--- config.mk ---
export PLATFORM = ihp-sg13g2
export DESIGN_NAME = decode_stage
export DESIGN_NICKNAME = d
export VERILOG_FILES = /design/src/rtl/decode_stage.sv
export SDC_FILE = /design/constraint.sdc
export NUM_CORES = 1
export LEC_CHECK = 0
export ABC_AREA = 1
export BUFFER_PORTS_ARGS = -buffer_cell sg13g2_buf_2
export CAP_MARGIN = 20
export CORE_MARGIN = 22
export CORE_UTILIZATION = 53
export CTS_BUF_LIST = sg13g2_buf_4
export CTS_CLUSTER_SIZE = 4
export DETAILED_ROUTE_END_ITERATION = 12
export PLACE_DENSITY_LB_ADDON = 0.12
export SYNTH_ARGS = -nofsm -noshare
export SYNTH_HDL_FRONTEND = slang
export SYNTH_SLANG_ARGS = --single-unit
--- constraint.sdc ---
create_clock -name CLK -period 2.03 [get_ports CLK]
set_input_delay 0.203 -clock CLK [delete_from_list [all_inputs] [get_ports CLK]]
set_output_delay 0.203 -clock CLK [all_outputs]
set_load 0.01 [all_outputs]
--- src/rtl/decode_stage.sv ---
// RV32I decode pipeline register: latency 1, valid/ready handshake, holds all outputs while out_ready=0.
// Load-use hazards insert LOAD_LAT bubbles; define HALT_DETECT_EN to decode opcode 7'h7F as HALT (adds out_halt).
package cpu_types_pkg;
   typedef enum logic [3:0] {
      ALU_ADD  = 4'd0,
      ALU_SUB  = 4'd1,
      ALU_SLL  = 4'd2,
      ALU_SLT  = 4'd3,
      ALU_SLTU = 4'd4,
      ALU_XOR  = 4'd5,
      ALU_SRL  = 4'd6,
      ALU_SRA  = 4'd7,
      ALU_OR   = 4'd8,
      ALU_AND  = 4'd9
   } aluop_t;
endpackage

module decode_stage
   import cpu_types_pkg::*;
#(
   parameter int WORD_W   = 32,
   parameter int REG_W    = 5,
   parameter int LOAD_LAT = 1
) (
   input  logic              CLK,
   input  logic              nRST,
   input  logic              flush,
   input  logic              in_valid,
   input  logic [WORD_W-1:0] in_instr,
   input  logic [WORD_W-1:0] in_pc,
   output logic              in_ready,
   input  logic              out_ready,
   output logic              out_valid,
   output logic [WORD_W-1:0] out_pc,
   output logic [REG_W-1:0]  out_rs1,
   output logic [REG_W-1:0]  out_rs2,
   output logic [REG_W-1:0]  out_rd,
   output logic [WORD_W-1:0] out_imm,
   output aluop_t            out_aluOp,
   output logic              out_aluSrc,
   output logic              out_shift,
   output logic              out_regWr,
   output logic              out_dREN,
   output logic              out_dWEN,
   output logic [2:0]        out_rdSel,
   output logic [1:0]        out_pcSrc,
   output logic [2:0]        out_brType,
   output logic              out_illegal
`ifdef HALT_DETECT_EN
   ,
   output logic              out_halt
`endif
);

   localparam logic [6:0] OP_R      = 7'h33;
   localparam logic [6:0] OP_IMM    = 7'h13;
   localparam logic [6:0] OP_LOAD   = 7'h03;
   localparam logic [6:0] OP_STORE  = 7'h23;
   localparam logic [6:0] OP_BRANCH = 7'h63;
   localparam logic [6:0] OP_JAL    = 7'h6F;
   localparam logic [6:0] OP_JALR   = 7'h67;
   localparam logic [6:0] OP_LUI    = 7'h37;
   localparam logic [6:0] OP_AUIPC  = 7'h17;
`ifdef HALT_DETECT_EN
   localparam logic [6:0] OP_HALT   = 7'h7F;
`endif

   typedef enum logic {RUN, STALL} state_t;

   typedef struct packed {
      logic [WORD_W-1:0] pc;
      logic [REG_W-1:0]  rs1;
      logic [REG_W-1:0]  rs2;
      logic [REG_W-1:0]  rd;
      logic [WORD_W-1:0] imm;
      aluop_t            aluop;
      logic              alusrc;
      logic              shift;
      logic              regwr;
      logic              dren;
      logic              dwen;
      logic [2:0]        rdsel;
      logic [1:0]        pcsrc;
      logic [2:0]        brtype;
      logic              ill;
`ifdef HALT_DETECT_EN
      logic              halt;
`endif
   } dec_t;

   function automatic aluop_t alu_sel(input logic [2:0] f3, input logic alt);
      case (f3)
         3'd0:    alu_sel = alt ? ALU_SUB : ALU_ADD;
         3'd1:    alu_sel = ALU_SLL;
         3'd2:    alu_sel = ALU_SLT;
         3'd3:    alu_sel = ALU_SLTU;
         3'd4:    alu_sel = ALU_XOR;
         3'd5:    alu_sel = alt ? ALU_SRA : ALU_SRL;
         3'd6:    alu_sel = ALU_OR;
         default: alu_sel = ALU_AND;
      endcase
   endfunction

   logic [31:0] ins;
   logic [6:0]  opc;
   logic [2:0]  f3;
   logic [6:0]  f7;
   logic        alt;
   logic [31:0] imm32;
   logic        use_rs1, use_rs2, use_rd;
   logic        hazard, advance, take, halt_blk;
   dec_t        d, q;
   logic        vld_q;
   state_t      state_q;
   logic [2:0]  cnt_q;

   assign ins = in_instr[31:0];
   assign opc = ins[6:0];
   assign f3  = ins[14:12];
   assign f7  = ins[31:25];
   assign alt = (f7 == 7'b0100000);

   always_comb begin
      d       = '0;
      d.pc    = in_pc;
      imm32   = '0;
      use_rs1 = 1'b0;
      use_rs2 = 1'b0;
      use_rd  = 1'b0;
      case (opc)
         OP_R: begin
            use_rs1 = 1'b1; use_rs2 = 1'b1; use_rd = 1'b1;
            d.regwr = 1'b1;
            d.aluop = alu_sel(f3, alt);
            d.shift = (f3 == 3'd1) || (f3 == 3'd5);
            d.ill   = !((f7 == 7'd0) || (alt && ((f3 == 3'd0) || (f3 == 3'd5))));
         end
         OP_IMM: begin
            use_rs1  = 1'b1; use_rd = 1'b1;
            imm32    = {{20{ins[31]}}, ins[31:20]};
            d.regwr  = 1'b1;
            d.alusrc = 1'b1;
            // imm[11:5] only selects SRA for the right shift; for other ops it is immediate data
            d.aluop  = alu_sel(f3, (f3 == 3'd5) && alt);
            d.shift  = (f3 == 3'd1) || (f3 == 3'd5);
            if (f3 == 3'd1)      d.ill = (f7 != 7'd0);
            else if (f3 == 3'd5) d.ill = !((f7 == 7'd0) || alt);
         end
         OP_LOAD: begin
            use_rs1  = 1'b1; use_rd = 1'b1;
            imm32    = {{20{ins[31]}}, ins[31:20]};
            d.regwr  = 1'b1;
            d.alusrc = 1'b1;
            d.dren   = 1'b1;
            d.rdsel  = 3'd1;
            d.ill    = (f3 == 3'd3) || (f3 == 3'd6) || (f3 == 3'd7);
         end
         OP_STORE: begin
            use_rs1  = 1'b1; use_rs2 = 1'b1;
            imm32    = {{20{ins[31]}}, ins[31:25], ins[11:7]};
            d.alusrc = 1'b1;
            d.dwen   = 1'b1;
            d.ill    = (f3 > 3'd2);
         end
         OP_BRANCH: begin
            use_rs1  = 1'b1; use_rs2 = 1'b1;
            imm32    = {{19{ins[31]}}, ins[31], ins[7], ins[30:25], ins[11:8], 1'b0};
            d.aluop  = ALU_SUB;
            d.pcsrc  = 2'd1;
            d.brtype = f3;
            d.ill    = (f3 == 3'd2) || (f3 == 3'd3);
         end
         OP_JAL: begin
            use_rd  = 1'b1;
            imm32   = {{11{ins[31]}}, ins[31], ins[19:12], ins[20], ins[30:21], 1'b0};
            d.regwr = 1'b1;
            d.rdsel = 3'd2;
            d.pcsrc = 2'd3;
         end
         OP_JALR: begin
            use_rs1  = 1'b1; use_rd = 1'b1;
            imm32    = {{20{ins[31]}}, ins[31:20]};
            d.regwr  = 1'b1;
            d.alusrc = 1'b1;
            d.rdsel  = 3'd2;
            d.pcsrc  = 2'd2;
            d.ill    = (f3 != 3'd0);
         end
         OP_LUI: begin
            use_rd   = 1'b1;
            imm32    = {ins[31:12], 12'd0};
            d.regwr  = 1'b1;
            d.alusrc = 1'b1;
            d.rdsel  = 3'd3;
         end
         OP_AUIPC: begin
            use_rd   = 1'b1;
            imm32    = {ins[31:12], 12'd0};
            d.regwr  = 1'b1;
            d.alusrc = 1'b1;
            d.rdsel  = 3'd4;
         end
`ifdef HALT_DETECT_EN
         OP_HALT: d.halt = 1'b1;
`endif
         default: d.ill = 1'b1;
      endcase

      // unused register fields are zeroed so they never match a pending load
      d.rs1 = use_rs1 ? REG_W'(ins[19:15]) : '0;
      d.rs2 = use_rs2 ? REG_W'(ins[24:20]) : '0;
      d.rd  = use_rd  ? REG_W'(ins[11:7])  : '0;
      d.imm = WORD_W'($signed(imm32));

      if (d.ill) begin
         d.aluop  = ALU_ADD;
         d.alusrc = 1'b0;
         d.shift  = 1'b0;
         d.regwr  = 1'b0;
         d.dren   = 1'b0;
         d.dwen   = 1'b0;
         d.rdsel  = 3'd0;
         d.pcsrc  = 2'd0;
         d.brtype = 3'd0;
      end
      if (d.rd == '0) d.regwr = 1'b0;
   end

   assign advance = !vld_q || out_ready;
   assign hazard  = vld_q && q.dren && (q.rd != '0) &&
                    ((d.rs1 == q.rd) || (d.rs2 == q.rd));

`ifdef HALT_DETECT_EN
   logic halted_q;
   assign halt_blk = halted_q;

   // only reset releases a halted stage
   always_ff @(posedge CLK or negedge nRST) begin
      if (!nRST)               halted_q <= 1'b0;
      else if (take && d.halt) halted_q <= 1'b1;
   end
`else
   assign halt_blk = 1'b0;
`endif

   assign in_ready = nRST && advance && (state_q == RUN) && !hazard && !flush && !halt_blk;
   assign take     = in_valid && in_ready;

   always_ff @(posedge CLK or negedge nRST) begin
      if (!nRST) begin
         q       <= '0;
         vld_q   <= 1'b0;
         state_q <= RUN;
         cnt_q   <= 3'd0;
      end else if (flush) begin
         q       <= '0;
         vld_q   <= 1'b0;
         state_q <= RUN;
         cnt_q   <= 3'd0;
      end else if (state_q == STALL) begin
         cnt_q <= cnt_q - 3'd1;
         if (cnt_q == 3'd1) state_q <= RUN;
      end else if (advance) begin
         if (take) begin
            q     <= d;
            vld_q <= 1'b1;
         end else begin
            q     <= '0;
            vld_q <= 1'b0;
            if (in_valid && hazard) begin
               cnt_q <= 3'(LOAD_LAT - 1);
               if (LOAD_LAT > 1) state_q <= STALL;
            end
         end
      end
   end

   assign out_valid   = vld_q;
   assign out_pc      = q.pc;
   assign out_rs1     = q.rs1;
   assign out_rs2     = q.rs2;
   assign out_rd      = q.rd;
   assign out_imm     = q.imm;
   assign out_aluOp   = q.aluop;
   assign out_aluSrc  = q.alusrc;
   assign out_shift   = q.shift;
   assign out_regWr   = q.regwr;
   assign out_dREN    = q.dren;
   assign out_dWEN    = q.dwen;
   assign out_rdSel   = q.rdsel;
   assign out_pcSrc   = q.pcsrc;
   assign out_brType  = q.brtype;
   assign out_illegal = q.ill;
`ifdef HALT_DETECT_EN
   assign out_halt    = q.halt;
`endif

endmodule

==> impl_results.md, run 1 <==
* Status: complete, but fails checks
* Failing checks: fanout limit
* WP data required at 1.83 ns
* Metal4 routed WL at between 800 and 900 µm
* DR WL/cell at 26.62 µm
* Cell count after synthesis at 575
* Switching power at approximately 0.57 mW
* Clock network fraction of total power at 0.207
* Initial Util at 0.5493
* Remaining global-route overflow at 0
* PnR worst setup slack at 0.1728 ns
* Endpoint class of the critical path: output pin
* Setup Skew at 0.007782 ns
* Die height at between 150 and 200 µm
* Power per cell area at roughly 340 nW/µm²
* Syn nets at 644
* Post-route minimum period at 1.857 ns
* Critical Path Fanout Max at 8
* DRC at 0
* DRT iter0 DRCs at 241
* Ports at around 170
* Largest net degree at the start of global routing at 17
* Logic pwr share at 0.053
* Normalized max-slew margin at 0.8370
* Area of the die at 29920 µm²
* DP Area at 10530 µm²
* Post-Syn Area at 8814 µm²
* Metal3 wire len at ~10000 µm
* CTS clock-pin slew for the worst setup and hold paths at 0.05 ns
* CTS sink cnt at 102
* Post-CTS Setup Bufs at 0
* Max cap viols at 0
* Synth unique cells at 26
* Syn Area/Cell at 15.33 µm²
* Internal power at roughly 3.1 mW
* Routed WL at 21320 µm
* # resized after CTS at 0
* Global-route wire length before repair at 32390 µm
* R2R cell count at 12
* First drt pass iteration count at 4
* Setup WS pre-CTS at 0.03851 ns
* DIE WIDTH at 173.0 µm
* I/O Buffers at 167
* Layout cell share with drive strength beyond 1 at 0.2522
* Well Taps at 0
* Worst Hold Class: primary input to flop
* Clock Tree Root: buf_4
* Vias in the first global route at 4663
* YS warnings at 1
* Fin crit share at 0.9149
* Hold Fails Final Rpt at 0
* Critical Path Source Type: primary input
* RSZ-0062 raised after global routing: false
* Post-synthesis sequential area ratio at 0.5669
* Fin Setup TNS at 0 ns
* Cell area after layout at 10830 µm²
* Seq cells post-synth at 102
* Routed length on Metal2 at 10580 µm
* Crit path DAT at around 1.7 ns
* Routability cong. at 0.5827
* DR vias at 4566
* Sw Ratio at 0.1549
* # diodes at 0
* TritonCTS buffer count at 17
* Worst slew pin tran at 0.4088 ns
* Detailed Place HPWL at about 18000 µm
* Fmax at 538.4 MHz
* Initial antenna violation count at 0
* Finish-stage setup viols at 0
* Max-fanout violation count at 1
* Row count at 33
* Layout Utilization at 0.6748
* CTS tree: done
* Skew-Pair Late Insertion Delay at 0.29 ns
* Peak VDD IR at 9097 µV
* Core box area at 16050 µm²
* Vias per cell at 5.700
* Antenna-violating nets left at 0
* Leakage at 382.1 nW
* CTS H-tree lvls at 4
* Worst hold path depth at 3
* Nets at 862
* Final slew viol count at 0
* Global Route Usage Sum at 0.09509
* # hold bufs at CTS at 0
* Flop pwr share at 0.740
* Setup CP Type: primary input to output pin
* Max clock buf depth at 2
* Area Growth Syn to Fin at 22.85%
registers in the layout (all words and copies together) (netlist names), 4 cells and up:
signal,count
out_rs1,5
out_aluOp,4
out_imm,32
out_rd,5
out_pc,32
out_rs2,5
stage by stage:
| stage | hold WS [ns] | cells | total power, mW |
|---|---|---|---|
| after floorplan | 0.2906 | 575 | 2.847 |
| after global placement | 0.2765 | 774 | 2.970 |
| after detailed placement | 0.2801 | 774 | 2.975 |
| after CTS | 0.06225 | 801 | 3.723 |
| after global routing | 0.04146 | 801 | 3.809 |
| final | 0.07650 | 801 | 3.699 |
power groups by stage:
| stage | combinational (mW) | sequential, mW | clock, mW |
|---|---|---|---|
| 2_1_floorplan | 0.0634 | 2.78 | 0 |
| 3_3_place_gp | 0.192 | 2.78 | 0 |
| 3_5_place_dp | 0.197 | 2.78 | 0 |
| 4_1_cts | 0.198 | 2.74 | 0.789 |
| 5_1_grt | 0.217 | 2.73 | 0.859 |
| 6_report | 0.197 | 2.74 | 0.765 |
area by class of cell:
cell class                      count  area, µm²
Sequential cell                   102       4997
Fill cell                         819       5218
Clock inverter                     10      54.43
Timing Repair Buffer              225       1956
Clock buffer                       17      246.8
Multi-Input combinational cell    358       3083
Inverter                           89      491.7
cell usage after synthesis (all sizes together):
master,count,area share
nand2,136,0.11
dfrbpq,102,0.57
o21ai,100,0.10
inv,89,0.056
nand3,39,0.040
nor2,27,0.023
buf,26,0.028
nand4,12,0.015
a21oi,8,0.0082
nor3,7,0.0072
a22oi,6,0.0074
xnor2,6,0.0099
nor2b,5,0.0056
a21o,3,0.0043
nor4,3,0.0037
a221oi,2,0.0033
nand2b,2,0.0021
and2,1,0.0010
or4,1,0.0016
worst paths after layout:
| path | startpoint | to | slack [ns] |
|---|---|---|---|
| worst max-delay path | in_instr[4] | in_ready | 0.17 |
| worst min-delay path | in_pc[20] | out_pc[20] | 0.08 |
| worst max register to register | out_rd[3] | out_imm[3] | 0.61 |
| worst min register to register | out_pc[23] | out_pc[23] | 0.29 |
| max in group asynchronous | nRST | out_rd[1] | 1.14 |
| min in group asynchronous | nRST | out_imm[7] | 0.15 |
cells in the final DEF, fill, tap and decap left out:
| cell type | synthesis | final |
|---|---|---|
| inv_2 | 4 | 4 |
| and2_1 | 1 | 1 |
| buf_4 | 1 | 19 |
| nor2_2 | 2 | 2 |
| a21oi_1 | 8 | 8 |
| buf_2 | 8 | 170 |
| a221oi_1 | 2 | 2 |
| or4_1 | 1 | 1 |
| nor2b_1 | 4 | 4 |
| xnor2_1 | 6 | 6 |
| nand2b_1 | 2 | 2 |
| buf_1 | 15 | 53 |
| nor2b_2 | 1 | 1 |
| dfrbpq_1 | 102 | 102 |
| a22oi_1 | 6 | 6 |
| o21ai_1 | 100 | 100 |
| a21o_1 | 3 | 3 |
| inv_1 | 85 | 95 |
| nand2_2 | 6 | 6 |
| nand4_1 | 12 | 12 |
| nor3_1 | 7 | 7 |
| nand3_1 | 39 | 39 |
| nor4_1 | 3 | 3 |
| nand2_1 | 130 | 130 |
| nor2_1 | 25 | 25 |
critical path, stage by stage:
cell and delay [ns]:
buf_2 0.07, inv_1 0.05, nor2_1 0.08, o21ai_1 0.11
nand3_1 0.31, nand2_1 0.13, xnor2_1 0.11, nor2_1 0.05
nand3_1 0.05, nand2_2 0.06, a21oi_1 0.16, buf_1 0.16
buf_2 0.11
cell families after synthesis:
group | count (synthesis) | synth area share
AO/OA/AOI/OAI | 119 | 0.1262
XOR/XNOR | 6 | 0.009881
buffers and inverters | 115 | 0.08337
flip-flops | 102 | 0.5669
AND/OR/NAND/NOR | 233 | 0.2137
routing by layer:
layer / share of wire / vias up / global-route usage
Metal4: 0.039 / 0 / 0.0005978
Metal1: - / 2390 / -
Metal2: 0.50 / 2047 / 0.2343
Metal3: 0.46 / 129 / 0.1545
Metal5: 0 / - / 0
(Power assumes the default switching activity.)
==> run 2, diff against run 1 <==
--- a/config.mk
+++ b/config.mk
@@ -5,11 +5,10 @@
 export SDC_FILE = /design/constraint.sdc
 export NUM_CORES = 1
 export LEC_CHECK = 0
-export ABC_AREA = 1
 export BUFFER_PORTS_ARGS = -buffer_cell sg13g2_buf_2
 export CAP_MARGIN = 20
 export CORE_MARGIN = 22
-export CORE_UTILIZATION = 53
+export CORE_UTILIZATION = 54
 export CTS_BUF_LIST = sg13g2_buf_4
 export CTS_CLUSTER_SIZE = 4
 export DETAILED_ROUTE_END_ITERATION = 12
==> impl_results.md, run 2 <==
* Critical Path Source Type: flop
* CTS sink cnt at between 100 and 150
* Detailed Place HPWL at 18530 µm
* Core box area at 17590 µm²
* Cell count after synthesis at 601
* Finish-stage setup viols at 0
* Skew-Pair Late Insertion Delay at 0.30 ns
* Largest area contributor in the netlist: dfrbpq_1
* Flop pwr share at 0.735
* Remaining global-route overflow at 0
* RSZ-0062 raised after global routing: false
* Global Route Usage Sum at 0.09670
* Ports at 168
* Clock network fraction of total power at 0.206
* Area Growth Syn to Fin at 16.92%
* Sw Ratio at 0.1581
* Final slew viol count at 0
* Post-route minimum period at 1.795 ns
* Layout fillers at 962
* Endpoint class of the critical path: output pin
* Share of Yosys cell area claimed by the top area cell type at 0.5224
* Setup WS pre-CTS at 0.1806 ns
* Failing checks: fanout limit
* Global-route wire length before repair at 34180 µm
* Logic pwr share at 0.059
* Row count at 35
* Peak VDD IR at 4070 µV
* Fmax at 557.1 MHz
* Routed WL at 22800 µm
* Initial Util at 0.5438
* R2r setup slk at 0.38 ns
* Setup CP Type: flop to output pin
* Post-Syn Area at 9566 µm²
* Power per cell area at 332.9 nW/µm²
* Syn nets at 670
* First drt pass iteration count at 5
* Post-CTS Setup Bufs at 0
* Vias in the first global route at 4921
* Status: complete, but fails checks
* Most area-consuming cells after synthesis: dfrbpq_1 52%, o21ai_1 10%, nand2_1 9.3%
* Power Total at 3.723 mW
* Most frequent cells in the layout: 171 x buf_2, 123 x nand2_1, 105 x o21ai_1
* CTS tree: done
* Largest net degree at the start of global routing at 17
* # resized after CTS at 0
* Nets at 869
* Crit path DAT at 1.59 ns
* Internal power at 3.134 mW
* DR WL/cell at approximately 28 µm
* Routability cong. at 0.5498
* Critical Path Fanout Max at 8
* Well Taps at 0
* Max cap viols at 0
* Vias per cell at 6.115
* Main synth FF type: dfrbpq_1
* Setup Skew at roughly 0.010 ns
* Switching power at slightly below 0.6 mW
* Syn Area/Cell at between 15 and 20 µm²
* Seq cells post-synth at 102
* Count leader, synth: nand2_1
* Die height at 177.1 µm
* Worst Hold Class: primary input to flop
* Metal4 routed WL at 692 µm
* Post-synthesis sequential area ratio at 0.5224
* Fin crit share at 0.8842
* Clock Tree Root: buf_4
* Layout cell share with drive strength beyond 1 at 0.2401
* Initial antenna violation count at 0
* YS warnings at 1
* # hold bufs at CTS at 0
* Fin Setup TNS at 0 ns
* Worst slew pin tran at 0.4488 ns
* Commonest non-fill, non-tap cell in the layout: buf_2
* Synth unique cells at 32
* Max-fanout violation count at 1
* DRC at 0
* DRT iter0 DRCs at about 320
* Antenna-violating nets left at 0
* Routed length on Metal2 at 11890 µm
* PnR worst setup slack at 0.2350 ns
* Cell area after layout at between 10000 and 15000 µm²
* Synth top cells by count: 123 x nand2_1, 105 x o21ai_1, 102 x dfrbpq_1
* Leakage at 450.0 nW
* I/O Buffers at 167
* CTS H-tree lvls at 4
* TritonCTS buffer count at 17
* CTS clock-pin slew for the worst setup and hold paths at 0.06 ns
* DP Area at roughly 11000 µm²
* Hold Fails Final Rpt at 0
* WP data required at around 1.8 ns
* DIE WIDTH at 177.1 µm
* Normalized max-slew margin at 0.8210
* Area of the die at 31360 µm²
* Metal3 wire len at between 10000 and 15000 µm
* Max clock buf depth at 2
* DR vias at between 4000 and 5000
* # diodes at 0
==> run 2: cell types whose count changed after synthesis, sizes merged, moves of 4 or more <==
cell,delta
nand2,-13
nor2,-4
a21o,+10
a22oi,+20
or2,+9
and2,+9
nand3,-11
inv,-48
o21ai,+5
buf,+24
nor2b,+6
nand3b,+5
a21oi,+8
==> run 2: cells by family (layout without fill, tap and decap cells) <==
kind of cell / after synthesis / after routing / synth area share
AOI/OAI and AO/OA: 161 / 161 / 0.1636
xor gates and xnor gates: 6 / 6 / 0.009106
DFF: 102 / 102 / 0.5224
and+or+nand+nor: 241 / 241 / 0.2106
buffers and inverters: 91 / 298 / 0.09428
==> run 2: final timing paths <==
path,to,from,cells after the start
max,in_ready,out_rd[0],8
min,out_pc[28],in_pc[28],3
max reg2reg,out_rdSel[1],out_valid,7
min reg2reg,out_shift,out_shift,2
max in group asynchronous,out_rdSel[1],nRST,6
min in group asynchronous,out_pc[15],nRST,1
==> run 2: layout make-up <==
class,instances,area [µm²],area share
Clock buffer,17,246.8,0.02206
Sequential cell,102,4997,0.4468
Multi-Input combinational cell,408,3667,0.3279
Timing Repair Buffer,230,1996,0.1785
Inverter,41,223.2,0.01995
Clock inverter,10,54.43,0.004867
==> run 2: per-stage QoR <==
step	hold WS, ns	std cells	utilization
final	0.07556	808	0.6358
after global routing	0.02744	808	0.6358
after floorplan	0.2802	601	-
after global placement	0.2705	781	0.6187
after detailed placement	0.2749	781	0.6187
after CTS	0.05108	808	0.6358
==> run 2: worst max-delay path, stage by stage, from the launching register on <==
cell and delay (ns):
dfrbpq_1 0.27, nor2b_1 0.16, nand3b_1 0.10, a21o_1 0.14, a22oi_1 0.10, a22oi_1 0.13
nor2_2 0.23, nor2b_1 0.07, buf_2 0.10
==> run 2: power groups by stage <==
stage,registers [mW],clock network (mW),logic [mW]
after detailed placement,2.78,0,0.218
after CTS,2.74,0.785,0.219
final,2.74,0.766,0.220
after floorplan,2.78,0,0.101
after global routing,2.73,0.850,0.241
after global placement,2.78,0,0.212
==> run 2: routing by layer <==
layer   vias to the layer above  GRT usage  part of all wire
Metal5                        -          0           0.00018
Metal4                        2   0.001899             0.030
Metal3                      147     0.1521              0.45
Metal2                     2288     0.2438              0.52
Metal1                     2504          -                 -
==> run 3, diff against run 2 <==
--- a/config.mk
+++ b/config.mk
@@ -7,8 +7,10 @@
 export LEC_CHECK = 0
 export BUFFER_PORTS_ARGS = -buffer_cell sg13g2_buf_2
 export CAP_MARGIN = 20
+export CELL_PAD_IN_SITES_DETAIL_PLACEMENT = 1
+export CELL_PAD_IN_SITES_GLOBAL_PLACEMENT = 1
 export CORE_MARGIN = 22
-export CORE_UTILIZATION = 54
+export CORE_UTILIZATION = 42
 export CTS_BUF_LIST = sg13g2_buf_4
 export CTS_CLUSTER_SIZE = 4
 export DETAILED_ROUTE_END_ITERATION = 12
==> constraint.sdc (replaced) <==
create_clock -name CLK -period 1.8 [get_ports CLK]
set_input_delay 0.18 -clock CLK [delete_from_list [all_inputs] [get_ports CLK]]
set_output_delay 0.18 -clock CLK [all_outputs]
set_load 0.01 [all_outputs]
==> impl_results.md, run 3 (synthesis gave the netlist of run 2 again) <==
* Slowest CP cell: dfrbpq_2
* Skew-Pair Late Insertion Delay at 0.31 ns
* Peak VDD IR at 4640 µV
* Row count at 39
* Fin Setup TNS at 0 ns
* Vias in the first global route at 5288
* DR WL/cell at around 31 µm
* Layout Utilization at 0.5097
* Failing checks: fanout limit
* Hold EP: out_pc[6]
* Global-route wire length before repair at around 39000 µm
* Hold Fails Final Rpt at 0
* Worst hold path depth at 3
* Min-delay src: in_pc[6]
* Non-filler instance count after layout at slightly above 800
* Die height at 194.9 µm
* CTS sink cnt at 102
* Cell area after layout at between 10000 and 15000 µm²
* R2r setup slk at roughly 0.19 ns
* Fin crit share at 0.9109
* TritonCTS buffer count at 17
* Leakage at approximately 660 nW
* Largest net degree at the start of global routing at 17
* Max-fanout violation count at 1
* Hold slack at 0.04016 ns
* Routed length on Metal2 at 13230 µm
* Ports at 168
* Setup WS pre-CTS at about 0.018 ns
* Critical Path Fanout Max at 6
* Post-route minimum period at ~1.6 ns
* Commonest non-fill, non-tap cell in the layout: buf_2
* DIE WIDTH at 194.9 µm
* DP Area at 10960 µm²
* Well Taps at 0
* DRC at 0
* Routed WL at between 20000 and 30000 µm
* Initial antenna violation count at 0
* Normalized max-slew margin at 0.8718
* Nets at 880
* Power per cell area at 373.2 nW/µm²
* WP data required at between 1.5 and 2 ns
* Start point of the critical path: out_rd[0]
* Crit path DAT at 1.46 ns
* Global Route Usage Sum at 0.08914
* R2R Path End: out_imm[5]
* Setup Skew at around 0.010 ns
* Setup CP Type: flop to output pin
* RSZ-0062 raised after global routing: false
* Initial Util at 0.4305
* Metal4 routed WL at 342 µm
* Power Total at 4.226 mW
* Clock Tree Root: buf_4
* I/O Buffers at 167
* Max clock buf depth at 2
* # diodes at 0
* Slowest stage delay, CP at 0.24 ns
* First drt pass iteration count at 4
* Endpoint class of the critical path: output pin
* DP Cell Count at 787
* Remaining global-route overflow at 0
* Status: complete, but fails checks
* Layout cell share with drive strength beyond 1 at 0.2503
* Core box area at around 22000 µm²
* CTS clock-pin slew for the worst setup and hold paths at about 0.050 ns
* Critical Path Source Type: flop
* Area of the die at 37990 µm²
* Metal3 wire len at 11720 µm
* Final slew viol count at 0
* Antenna-violating nets left at 0
* Fmax at 609.9 MHz
* CTS tree: done
* Max cap viols at 0
* Area Growth Syn to Fin at 18.40%
* Critical path, cell by cell: nor2b_2, nand3b_1, a21o_1, a22oi_1, a22oi_1, nor2_2, nor2b_2, buf_2
* Worst slew pin tran at around 0.32 ns
* CTS H-tree lvls at 4
* PnR worst setup slack at 0.1604 ns
* Most frequent cells in the layout: 174 x buf_2, 123 x nand2_1, 105 x o21ai_1
* Reg2Reg Launch Point: out_rd[0]
* DR vias at about 4900
* Detailed Place HPWL at 20580 µm
* Vias per cell at between 5 and 6
* Worst Hold Class: primary input to flop
* R2R cell count at 10
* Routability cong. at around 0.56
* DRT iter0 DRCs at 278
* Finish-stage setup viols at 0
[run 3: worst max-delay path: cells and delay by family, from the launching register on]
kind            cells  cell delay [ns]
simple gates        4             0.44
compound gates      3             0.37
buf+inv             1             0.09
flops               1             0.24
[run 3: how the worst max path moves through the flow]
stage / end
finish: in_ready
global route: in_ready
CTS: in_ready
detailed placement: out_pc[21]
global placement: out_pc[7]
floorplan: out_imm[14]
[run 3: layer usage]
layer   up-vias  share of wire  track usage
Metal1     2521              -            -
Metal3       63           0.46       0.1458
Metal4        0          0.014            0
Metal5        -              0            0
Metal2     2320           0.52       0.2188
[run 3: cell type report]
class	count	area, µm²
inverter	41	223.2
clock buffer	17	246.8
timing repair buffer	241	2123
sequential	102	5004
fill	1566	10890
clock inverter	10	54.43
multi-input combinational	408	3674
[run 3: timing repair]
item | CTS | global route
setup endpoints to repair | 0 | 1
setup buffers | 0 | 3
hold buffers | 0 | 2
resized for setup | 0 | 6
endpoints found under the hold margin | 0 | 2
[run 3: where the power goes]
| group | internal (mW) | switching [mW] | total [mW] |
|---|---|---|---|
| logic | 0.0991 | 0.160 | 0.259 |
| registers | 3.08 | 0.00925 | 3.09 |
| clock network | 0.363 | 0.517 | 0.880 |
| total | 3.54 | 0.687 | 4.23 |
